$ cat src/rtl/uart_tx_arbiter.sv
// Round-robin byte arbiter that shares one uart_tx serializer among N_PORTS consoles,
// inserting a tag byte (TAG_BASE | channel) whenever the granted channel changes.
module uart_tx_arbiter #(
   parameter int         N_PORTS    = 4,
   parameter int         CH_W       = 2,
   parameter bit         TAG_ENABLE = 1'b1,
   parameter logic [7:0] TAG_BASE   = 8'hF0
) (
   input  logic                   clk,
   input  logic                   rst,
   input  logic [N_PORTS-1:0]     in_valid,
   input  logic [8*N_PORTS-1:0]   in_data,
   output logic [N_PORTS-1:0]     in_ready,
   output logic [7:0]             tx_data,
   output logic                   tx_start,
   input  logic                   tx_done,
   output logic [CH_W-1:0]        cur_chan,
   output logic                   busy
);

   typedef enum logic [2:0] {
      IDLE, TAG_GO, TAG_WLO, TAG_WHI, DAT_GO, DAT_WLO, DAT_WHI
   } state_t;

   state_t            state, next_state;
   logic [CH_W-1:0]   rr_ptr;
   logic [CH_W-1:0]   last_chan;
   logic              last_valid;
   logic [7:0]        byte_q;

   logic              any_valid;
   logic [CH_W-1:0]   grant;
   logic [CH_W-1:0]   next_rr;
   logic [7:0]        sel_byte;
   logic              need_tag;
   logic              take;
   int                idx;

   // Search starts at rr_ptr and wraps, so the last-served port gets lowest priority.
   always_comb begin
      any_valid = 1'b0;
      grant     = '0;
      idx       = 0;
      for (int i = 0; i < N_PORTS; i++) begin
         idx = int'(rr_ptr) + i;
         if (idx >= N_PORTS) idx = idx - N_PORTS;
         if (!any_valid && in_valid[idx[CH_W-1:0]]) begin
            any_valid = 1'b1;
            grant     = idx[CH_W-1:0];
         end
      end
   end

   always_comb begin
      sel_byte = in_data[8*int'(grant) +: 8];
      need_tag = TAG_ENABLE && (!last_valid || (grant != last_chan));
      next_rr  = (int'(grant) == N_PORTS-1) ? '0 : grant + 1'b1;
      take     = (state == IDLE) && any_valid;
   end

   // NOTE: state and data registers use non-blocking assignments so every flop
   // samples pre-edge values; blocking here would create order-dependent races.
   always_ff @(posedge clk or posedge rst) begin
      if (rst) state <= IDLE;
      else     state <= next_state;
   end

   // NOTE: next_state gets a default before the case so no path leaves it
   // unassigned, which would otherwise infer a latch.
   always_comb begin
      next_state = state;
      unique case (state)
         IDLE:    if (any_valid) next_state = need_tag ? TAG_GO : DAT_GO;
         TAG_GO:  next_state = TAG_WLO;
         TAG_WLO: if (!tx_done) next_state = TAG_WHI;
         TAG_WHI: if (tx_done)  next_state = DAT_GO;
         DAT_GO:  next_state = DAT_WLO;
         DAT_WLO: if (!tx_done) next_state = DAT_WHI;
         DAT_WHI: if (tx_done)  next_state = IDLE;
         default: next_state = IDLE;
      endcase
   end

   always_comb begin
      tx_start = (state == TAG_GO) || (state == DAT_GO);
      busy     = (state != IDLE);
   end

   // tx_data is loaded on entry to a *_GO state so it is already valid with tx_start.
   always_ff @(posedge clk or posedge rst) begin
      if (rst) begin
         in_ready   <= '0;
         tx_data    <= '0;
         cur_chan   <= '0;
         rr_ptr     <= '0;
         last_chan  <= '0;
         last_valid <= 1'b0;
         byte_q     <= '0;
      end else begin
         in_ready <= '0;
         if (take) begin
            in_ready[grant] <= 1'b1;
            byte_q          <= sel_byte;
            cur_chan        <= grant;
            rr_ptr          <= next_rr;
            tx_data         <= need_tag ? (TAG_BASE | 8'(grant)) : sel_byte;
         end
         if (state == TAG_WHI && tx_done) tx_data <= byte_q;
         if (state == DAT_WHI && tx_done) begin
            last_chan  <= cur_chan;
            last_valid <= 1'b1;
         end
      end
   end

endmodule

$ cat config.mk
export PLATFORM = asap7
export DESIGN_NAME = uart_tx_arbiter
export DESIGN_NICKNAME = d
export VERILOG_FILES = /design/src/rtl/uart_tx_arbiter.sv
export SDC_FILE = /design/constraint.sdc
export NUM_CORES = 1
export LEC_CHECK = 0
export BUFFER_PORTS_ARGS = -buffer_cell BUFx2_ASAP7_75t_R
export CORE_AREA = 2.5 2.5 10.6 10.8
export CORNER = TC
export DETAILED_ROUTE_END_ITERATION = 8
export DIE_AREA = 0 0 13.1 13.3
export HOLD_SLACK_MARGIN = 12.0
export PLACE_DENSITY = 0.72
export SLEW_MARGIN = 5
export SYNTH_ARGS = -nofsm -noshare
export SYNTH_HDL_FRONTEND = slang
export SYNTH_SLANG_ARGS = --single-unit
$ cat constraint.sdc
# times in ps, capacitances in fF
create_clock -name clk -period 730 [get_ports clk]
set_input_delay 109.5 -clock clk [delete_from_list [all_inputs] [get_ports clk]]
set_output_delay 109.5 -clock clk [all_outputs]
set_load 10 [all_outputs]
==> flow_summary_export.csv, run 1 <==
group,metric,value,unit
run_status,status,"complete, no violations",
die,die_h,13.3,um
critical_path,path_max_fanout,19,
placed_design,place_congestion,0.538,
sta,finalSetupViolations,0,
clock_tree,post_cts.repair.setup_buffers,0,
sta,max_freq,2620,MHz
clock_tree,cts_buffer_depth,2,
finish,syn2layout_area_growth,20.6,%
clock_tree,numCtsBuffers,5,
clock_tree,root_buffer,"BUFx2",
synth,synth_ff_type,"DFFASRHQNx1",
finish,final_area,36.7,sq um
clock_tree,clock_sinks,30,
critical_path,critPathLaunchType,"register",
route,wl_m3,298,um
synth,yosys_warnings,1,
sta,final-hold-violation-count,0,
placed_design,io_buffers,54,
global_routing,grt_pass1_wl,1090,um
die,core,65.2,sq um
placed_design,dpl_cell_area,35.9,sq um
synth,ys_seq_area_frac,0.374,
sta,slew-limit-headroom,0.205,
clock_tree,clkTransAtPathRegs,29,ps
worst_hold_path,hold_class,"reg -> reg",
synth,ys_top_cells_by_count,"DFFASRHQNx1, INVx1, AO21x1",
die,io_pins,55,
finish,finalNonFillerCells,358,
route,routed_wl,696,um
finish,fillCellCount,381,
critical_path,path_class,"reg -> reg",
route,drt-m2-wl,242,um
placed_design,hpwl,551,um
sta,drv_slew,0,
global_routing,overflow,0,
synth,avgSynthCellArea,0.137,sq um
synth,synth_cells,222,
synth,synth_cell_type_count,31,
die,row_count,30,
sta,min_period,382,ps
run,drv_cap,0,
die,die_w,13.1,um
critical_path,end_kind,"register",
power,powerDensity,9270,nW/um^2
route,routed_via_density,6.46,
global_routing,grt_pass1_vias,2129,
sta,clock_skew,3.96,ps
critical_path,crit_required,767,ps
route,drt-initial-drc-count,126,
synth,yosys-top-cells-area,"DFFASRHQNx1, AO21x1, OA211x2, AND2x2, INVx1",
power,leakage,23.6,nW
die,dieArea,174,sq um
finish,diodes,0,
synth,async_flop_share,1.00,
clock_tree,cts_tree,"done",
synth,ys_seq_elements,30,
finish,layout-drive-gt1-share,0.406,
route,wire_per_inst,1.94,um
route,ant_nets,0,
synth,synth.most_common_cell,"DFFASRHQNx1",
clock_tree,h-tree-depth,2,
sta,rsz0062_at_grt,"false",
critical_path,worstPathArrival,419,ps
synth,yosysTopAreaCellShare,0.374,
synth,synth.cell_area,30.4,sq um
sta,hold_ws,55.3,ps
synth,synth_top_area_cell,"DFFASRHQNx1",
clock_tree,ctsHoldBuffers,0,
finish,fin_nets,336,
global_routing,grt_usage,0.0485,
route,vias,2311,
route,wl_m4,121,um
power,peakVddDrop,1930,uV
route,remaining_drc_errors,0,
clock_tree,clock_latency,50,ps
route,first_pass_iters,3,
sta,final.setup.tns,0,ps
sta,finalCritPeriodShare,0.523,
clock_tree,ctsResizeCount,0,
placed_design,placedCellCount,350,
sta,tightestPinTransition,254,ps
global_routing,grt_start_max_net_pins,31,
finish,final_util,0.563,
die,initial_core_util,0.467,
[sequential cells by signal (all words and copies together) (netlist names)]
name	count
last_chan	2
last_valid	1
cur_chan	2
in_ready	4
tx_data	8
rr_ptr	2
byte_q	8
state	3
[critical path, cell delays in order (launching register included)]
cell and delay (ps):
DFFASRHQNx1 85, INVx1 41, AO221x1 35, AO21x1 83, AOI211x1 51, OR4x2 55, NAND2x2 14
[layout make-up]
class	instances	area, sq um	share of cell area
multi-input combinational	147	16.2	0.443
sequential	30	11.4	0.310
timing repair buffer	54	3.94	0.107
tap	60	1.75	0.0477
tie	30	1.31	0.0358
inverter	29	1.27	0.0346
clock buffer	8	0.816	0.0222
[kinds of logic after synthesis]
family          after synthesis  share of synthesized area
buf+inv                      44                     0.0910
compound gates               80                      0.330
flops                        30                      0.374
other cells                   1                    0.00144
simple gates                 65                      0.194
xor+xnor                      2                     0.0105
[placed cells by master, fill, tap and decap left out, drive strengths merged]
cell type,instances
OR4,5
AO211,4
XNOR2,1
AOI21,8
NOR2,7
OA21,8
OA211,15
AOI221,1
NAND2,14
OR2,2
OAI21,5
AOI211,7
OR3,9
AND4,1
AO221,4
AO21,21
TIEHI,30
OA22,4
AND3,9
XOR2,1
AO222,2
AND2,18
AO31,1
INV,29
BUF,62
DFFASRHQN,30
[final timing paths]
path                                  from          to  slack, ps  cells after the start
worst max-delay path             rr_ptr[1]  tx_data[1]        348                      6
worst min-delay path            last_valid  last_valid         55                      1
worst max register to register   rr_ptr[1]  tx_data[1]        348                      6
worst min register to register  last_valid  last_valid         55                      1
max in group asynchronous              rst   byte_q[4]        568                      2
min in group asynchronous              rst    state[2]        120                      2
[metal layers]
| metal | up-vias | share of wire | global-route usage |
|---|---|---|---|
| M3 | 163 | 0.43 | 0.0844 |
| M2 | 1223 | 0.35 | 0.104 |
| M4 | 28 | 0.17 | 0.0323 |
| M5 | 0 | 0.047 | 0.0193 |
| M6 | 0 | 0 | 0 |
| M7 | - | 0 | 0 |
| M1 | 897 | - | - |
[through the flow]
step | worst slack (ps) | power (mW)
floorplan | 386 | 0.289
global placement | 318 | 0.306
detailed placement | 309 | 0.308
CTS | 347 | 0.342
global route | 331 | 0.354
finish | 348 | 0.340
[power by group]
| group | leakage, nW | total (mW) | internal [mW] | switching (mW) |
|---|---|---|---|---|
| Sequential | 5.17 | 0.0939 | 0.0765 | 0.0174 |
| Clock | 0.955 | 0.0351 | 0.0185 | 0.0165 |
| Combinational | 17.5 | 0.211 | 0.0862 | 0.125 |
Note: power is estimated with default switching activity, not from simulation.
==> run 2, diff against run 1 <==
PLACE_DENSITY = 0.75   (was 0.72)
clock period = 340 ps   (was 730 ps; I/O delays follow)
==> flow_summary_export.csv, run 2 (same netlist as run 1, synthesis figures left out) <==
group,metric,value,unit
run_status,status,"complete, no violations",
run,drv_cap,0,
clock_tree,numCtsBuffers,5,
finish,layout-drive-gt1-share,0.420,
worst_hold_path,hold_class,"in -> async",
sta,rsz0062_at_grt,"false",
die,die_w,13.1,um
finish,fillCellCount,383,
critical_path,worst_path_most_repeated_cell,"AO221x1",
finish,finalNonFillerCells,365,
power,power,0.744,mW
critical_path,path_class,"reg -> reg",
clock_tree,clock_latency,50,ps
sta,finalCritPeriodShare,0.971,
placed_design,hpwl,573,um
die,dieArea,174,sq um
sta,min_period,330,ps
power,leakage,24.5,nW
clock_tree,ctsHoldBuffers,0,
power,peakVddDrop,3870,uV
power,powerDensity,19900,nW/um^2
finish,multi_input_area,16.2,sq um
power,power_frac_seq,0.266,
critical_path,cp_slowest_cell,"DFFASRHQNx1",
sta,setup_ws,9.98,ps
route,ant_nets,0,
clock_tree,post_cts.repair.setup_buffers,0,
route,vias,2337,
sta,clock_skew,4.29,ps
global_routing,grt_start_max_net_pins,18,
clock_tree,h-tree-depth,2,
critical_path,worstPathArrival,363,ps
route,drt-initial-drc-count,153,
finish,fin_nets,343,
clock_tree,clock_sinks,30,
finish,layout_common_cells,"BUFx2, DFFASRHQNx1, TIEHIx1",
die,row_count,30,
finish,top_regs,"byte_q: 8 flops, tx_data: 8 flops, in_ready: 4 flops",
finish,mostFrequentLayoutCell,"BUFx2",
clock_tree,cts_tree,"done",
clock_tree,ctsResizeCount,0,
route,first_pass_iters,4,
power,combPwrFrac,0.633,
route,wire_per_inst,1.90,um
global_routing,overflow,0,
sta,finalSetupViolations,0,
finish,final-seq-area,11.4,sq um
die,io_pins,55,
die,die_h,13.3,um
route,routed_via_density,6.40,
placed_design,placedCellCount,357,
critical_path,crit_required,373,ps
route,wl_m4,99,um
finish,syn2layout_area_growth,22.6,%
clock_tree,root_buffer,"BUFx2",
critical_path,end_kind,"register",
clock_tree,clkTransAtPathRegs,29,ps
critical_path,critPathMaxStageDelay,81,ps
sta,tightestPinTransition,132,ps
critical_path,r2r_cells,6,
route,wl_m3,300,um
sta,slew-limit-headroom,0.588,
global_routing,grt_usage,0.0486,
sta,final-hold-violation-count,0,
critical_path,cp_cell_sequence,"INVx1, AO221x1, AO211x2, AO221x1, OR4x2, NAND2x2",
route,drt-m2-wl,251,um
power,clkPwrFrac,0.101,
sta,final.setup.tns,0,ps
power,swShare,0.463,
placed_design,io_buffers,54,
die,initial_core_util,0.467,
route,remaining_drc_errors,0,
sta,hold_ws,26.9,ps
finish,diodes,0,
route,routed_wl,692,um
global_routing,grt_pass1_wl,1090,um
sta,drv_slew,0,
sta,max_freq,3030,MHz
placed_design,place_congestion,0.536,
critical_path,path_max_fanout,8,
clock_tree,cts_buffer_depth,2,
die,core,65.2,sq um
power,power.switching,0.344,mW
global_routing,grt_pass1_vias,2150,
critical_path,critPathLaunchType,"register",
placed_design,dp_slack,16.5,ps
power,intPower,0.400,mW
## run 2: worst max-delay path: cells and delay by family, from the launching register on
kind            cells  cell delay (ps)
buf+inv             1               36
flops               1               81
compound gates      3              123
simple gates        2               70
## run 2: area by class of cell
cell class | instances | share of cell area
clock buffer | 8 | 0.0219
inverter | 29 | 0.0340
multi-input combinational | 147 | 0.435
sequential | 30 | 0.305
tap | 60 | 0.0469
tie | 30 | 0.0352
timing repair buffer | 61 | 0.122
## run 2: power groups by stage
| stage | Sequential (mW) | Combinational (mW) | Clock [mW] |
|---|---|---|---|
| 2_1_floorplan | 0.193 | 0.427 | 0 |
| 3_3_place_gp | 0.201 | 0.470 | 0 |
| 3_5_place_dp | 0.202 | 0.472 | 0 |
| 4_1_cts | 0.198 | 0.474 | 0.0754 |
| 5_1_grt | 0.201 | 0.493 | 0.0787 |
| 6_report | 0.198 | 0.471 | 0.0749 |
## run 2: path summary, 6_finish.rpt
path | from | endpoint | slack (ps)
max in group asynchronous | rst | tx_data[1] | 224
min in group clk | tx_done | state[1] | 35
min reg2reg | last_valid | last_valid | 56
max reg2reg | rr_ptr[1] | tx_data[1] | 10
min | rst | state[1] | 27
max | rr_ptr[1] | tx_data[1] | 10
## run 2: metrics by stage
stage	util	area [sq um]
after detailed placement	0.560	36.5
final	0.572	37.3
after floorplan	-	31.7
after global routing	0.572	37.3
after global placement	0.560	36.5
after CTS	0.572	37.3
## run 2: metal layers
metal	track usage	up-vias	share of wire
M1	-	911	-
M2	0.106	1254	0.36
M3	0.0856	142	0.43
M4	0.0281	30	0.14
M5	0.0207	0	0.058
M6	0	0	0
M7	0	-	0
==> run 3, diff against run 2 <==
ABC_CLOCK_PERIOD_IN_PS = 340   (was not set)
CELL_PAD_IN_SITES_DETAIL_PLACEMENT = 0   (was not set)
CELL_PAD_IN_SITES_GLOBAL_PLACEMENT = 1   (was not set)
CORE_AREA = 2.5 2.5 11.5 11.7   (was 2.5 2.5 10.6 10.8)
DIE_AREA = 0 0 14 14.2   (was 0 0 13.1 13.3)
PLACE_DENSITY = not set   (was 0.75)
PLACE_DENSITY_LB_ADDON = 0.1   (was not set)
==> flow_summary_export.csv, run 3 (same netlist as run 1, synthesis figures left out) <==
group,metric,value,unit
route,wl_m3,299,um
route,wire_per_inst,1.99,um
finish,layout_common_cells,"BUFx2, DFFASRHQNx1, TIEHIx1",
placed_design,dpl_cell_area,36.6,sq um
sta,slew-limit-headroom,0.608,
finish,mostFrequentLayoutCell,"BUFx2",
route,remaining_drc_errors,0,
sta,final-hold-violation-count,0,
route,routed_wl,736,um
finish,final_area,37.5,sq um
placed_design,hpwl,606,um
finish,fillCellCount,470,
global_routing,grt_start_max_net_pins,20,
run_status,status,"complete, no violations",
clock_tree,numCtsBuffers,5,
route,routed_via_density,6.14,
route,first_pass_iters,4,
clock_tree,clock_sinks,30,
finish,diodes,0,
clock_tree,cts_tree,"done",
clock_tree,post_cts.repair.setup_buffers,0,
critical_path,end_kind,"register",
power,peakVddDrop,3270,uV
power,powerDensity,20000,nW/um^2
finish,top_regs,"byte_q: 8 flops, tx_data: 8 flops, in_ready: 4 flops",
route,vias,2270,
worst_hold_path,hold_class,"in -> async",
clock_tree,clock_latency,51,ps
critical_path,path_class,"reg -> reg",
sta,drv_slew,0,
die,die_w,14,um
sta,finalSetupViolations,0,
sta,clock_skew,5.28,ps
die,io_pins,55,
sta,setup_ws,19.3,ps
clock_tree,clkTransAtPathRegs,31,ps
finish,syn2layout_area_growth,23.2,%
route,ant_nets,0,
global_routing,overflow,0,
sta,hold_ws,22.7,ps
die,initial_core_util,0.383,
die,core,79.4,sq um
placed_design,place_congestion,0.543,
finish,finalNonFillerCells,370,
route,wl_m4,107,um
power,leakage,24.5,nW
run,drv_cap,0,
critical_path,path_max_fanout,7,
sta,min_period,321,ps
finish,final_util,0.472,
clock_tree,ctsHoldBuffers,0,
die,die_h,14.2,um
clock_tree,ctsResizeCount,0,
sta,final.setup.tns,0,ps
power,power,0.749,mW
finish,fin_nets,342,
sta,tightestPinTransition,125,ps
sta,finalCritPeriodShare,0.943,
global_routing,grt_usage,0.0448,
global_routing,grt_pass1_wl,1130,um
clock_tree,root_buffer,"BUFx2",
die,row_count,33,
die,dieArea,199,sq um
sta,max_freq,3120,MHz
clock_tree,cts_buffer_depth,2,
route,drt-m2-wl,293,um
critical_path,critPathLaunchType,"register",
placed_design,io_buffers,54,
global_routing,grt_pass1_vias,2073,
clock_tree,h-tree-depth,2,
placed_design,dp_slack,24.9,ps
route,drt-initial-drc-count,65,
finish,layout-drive-gt1-share,0.418,
critical_path,crit_required,374,ps
placed_design,placedCellCount,362,
sta,rsz0062_at_grt,"false",
critical_path,worstPathArrival,355,ps
[run 3: path summary, 6_finish.rpt]
check	start	endpoint	slack, ps	cells after the start
worst max-delay path	rr_ptr[1]	tx_data[1]	19	6
worst min-delay path	rst	state[0]	23	2
worst max register to register	rr_ptr[1]	tx_data[1]	19	6
worst min register to register	last_valid	last_valid	57	1
max in group asynchronous	rst	byte_q[5]	228	3
min in group clk	tx_done	state[1]	33	3
[run 3: per-layer routing]
layer,part of all wire,track usage,vias to the layer above
M7,0,0,-
M5,0.048,0.0168,0
M3,0.41,0.0740,130
M4,0.15,0.0288,25
M6,0,0,0
M1,-,-,909
M2,0.40,0.102,1206
[run 3: layout make-up]
class,count,area (sq um),area share
repair buffers,60,4.52,0.121
multi-input cells,147,16.2,0.433
clock buffers,7,0.773,0.0206
well taps,66,1.92,0.0513
inverters,29,1.27,0.0338
tie cells,30,1.31,0.0350
flip-flops and latches,30,11.4,0.303
clock inverters,1,0.0729,0.00194
[run 3: report_power, final]
group | switching, mW | total [mW] | leakage (nW) | internal [mW]
Sequential | 0.0345 | 0.198 | 5.17 | 0.164
Clock | 0.0378 | 0.0785 | 1.03 | 0.0407
Combinational | 0.276 | 0.472 | 18.3 | 0.196
Total | 0.348 | 0.749 | 24.5 | 0.401
[run 3: worst max-delay path: stages (launching register included)]
cell,delay (ps)
DFFASRHQNx1,82
INVx1,35
AO221x1,43
AO211x2,25
AO221x1,49
OR4x2,54
NAND2x2,14
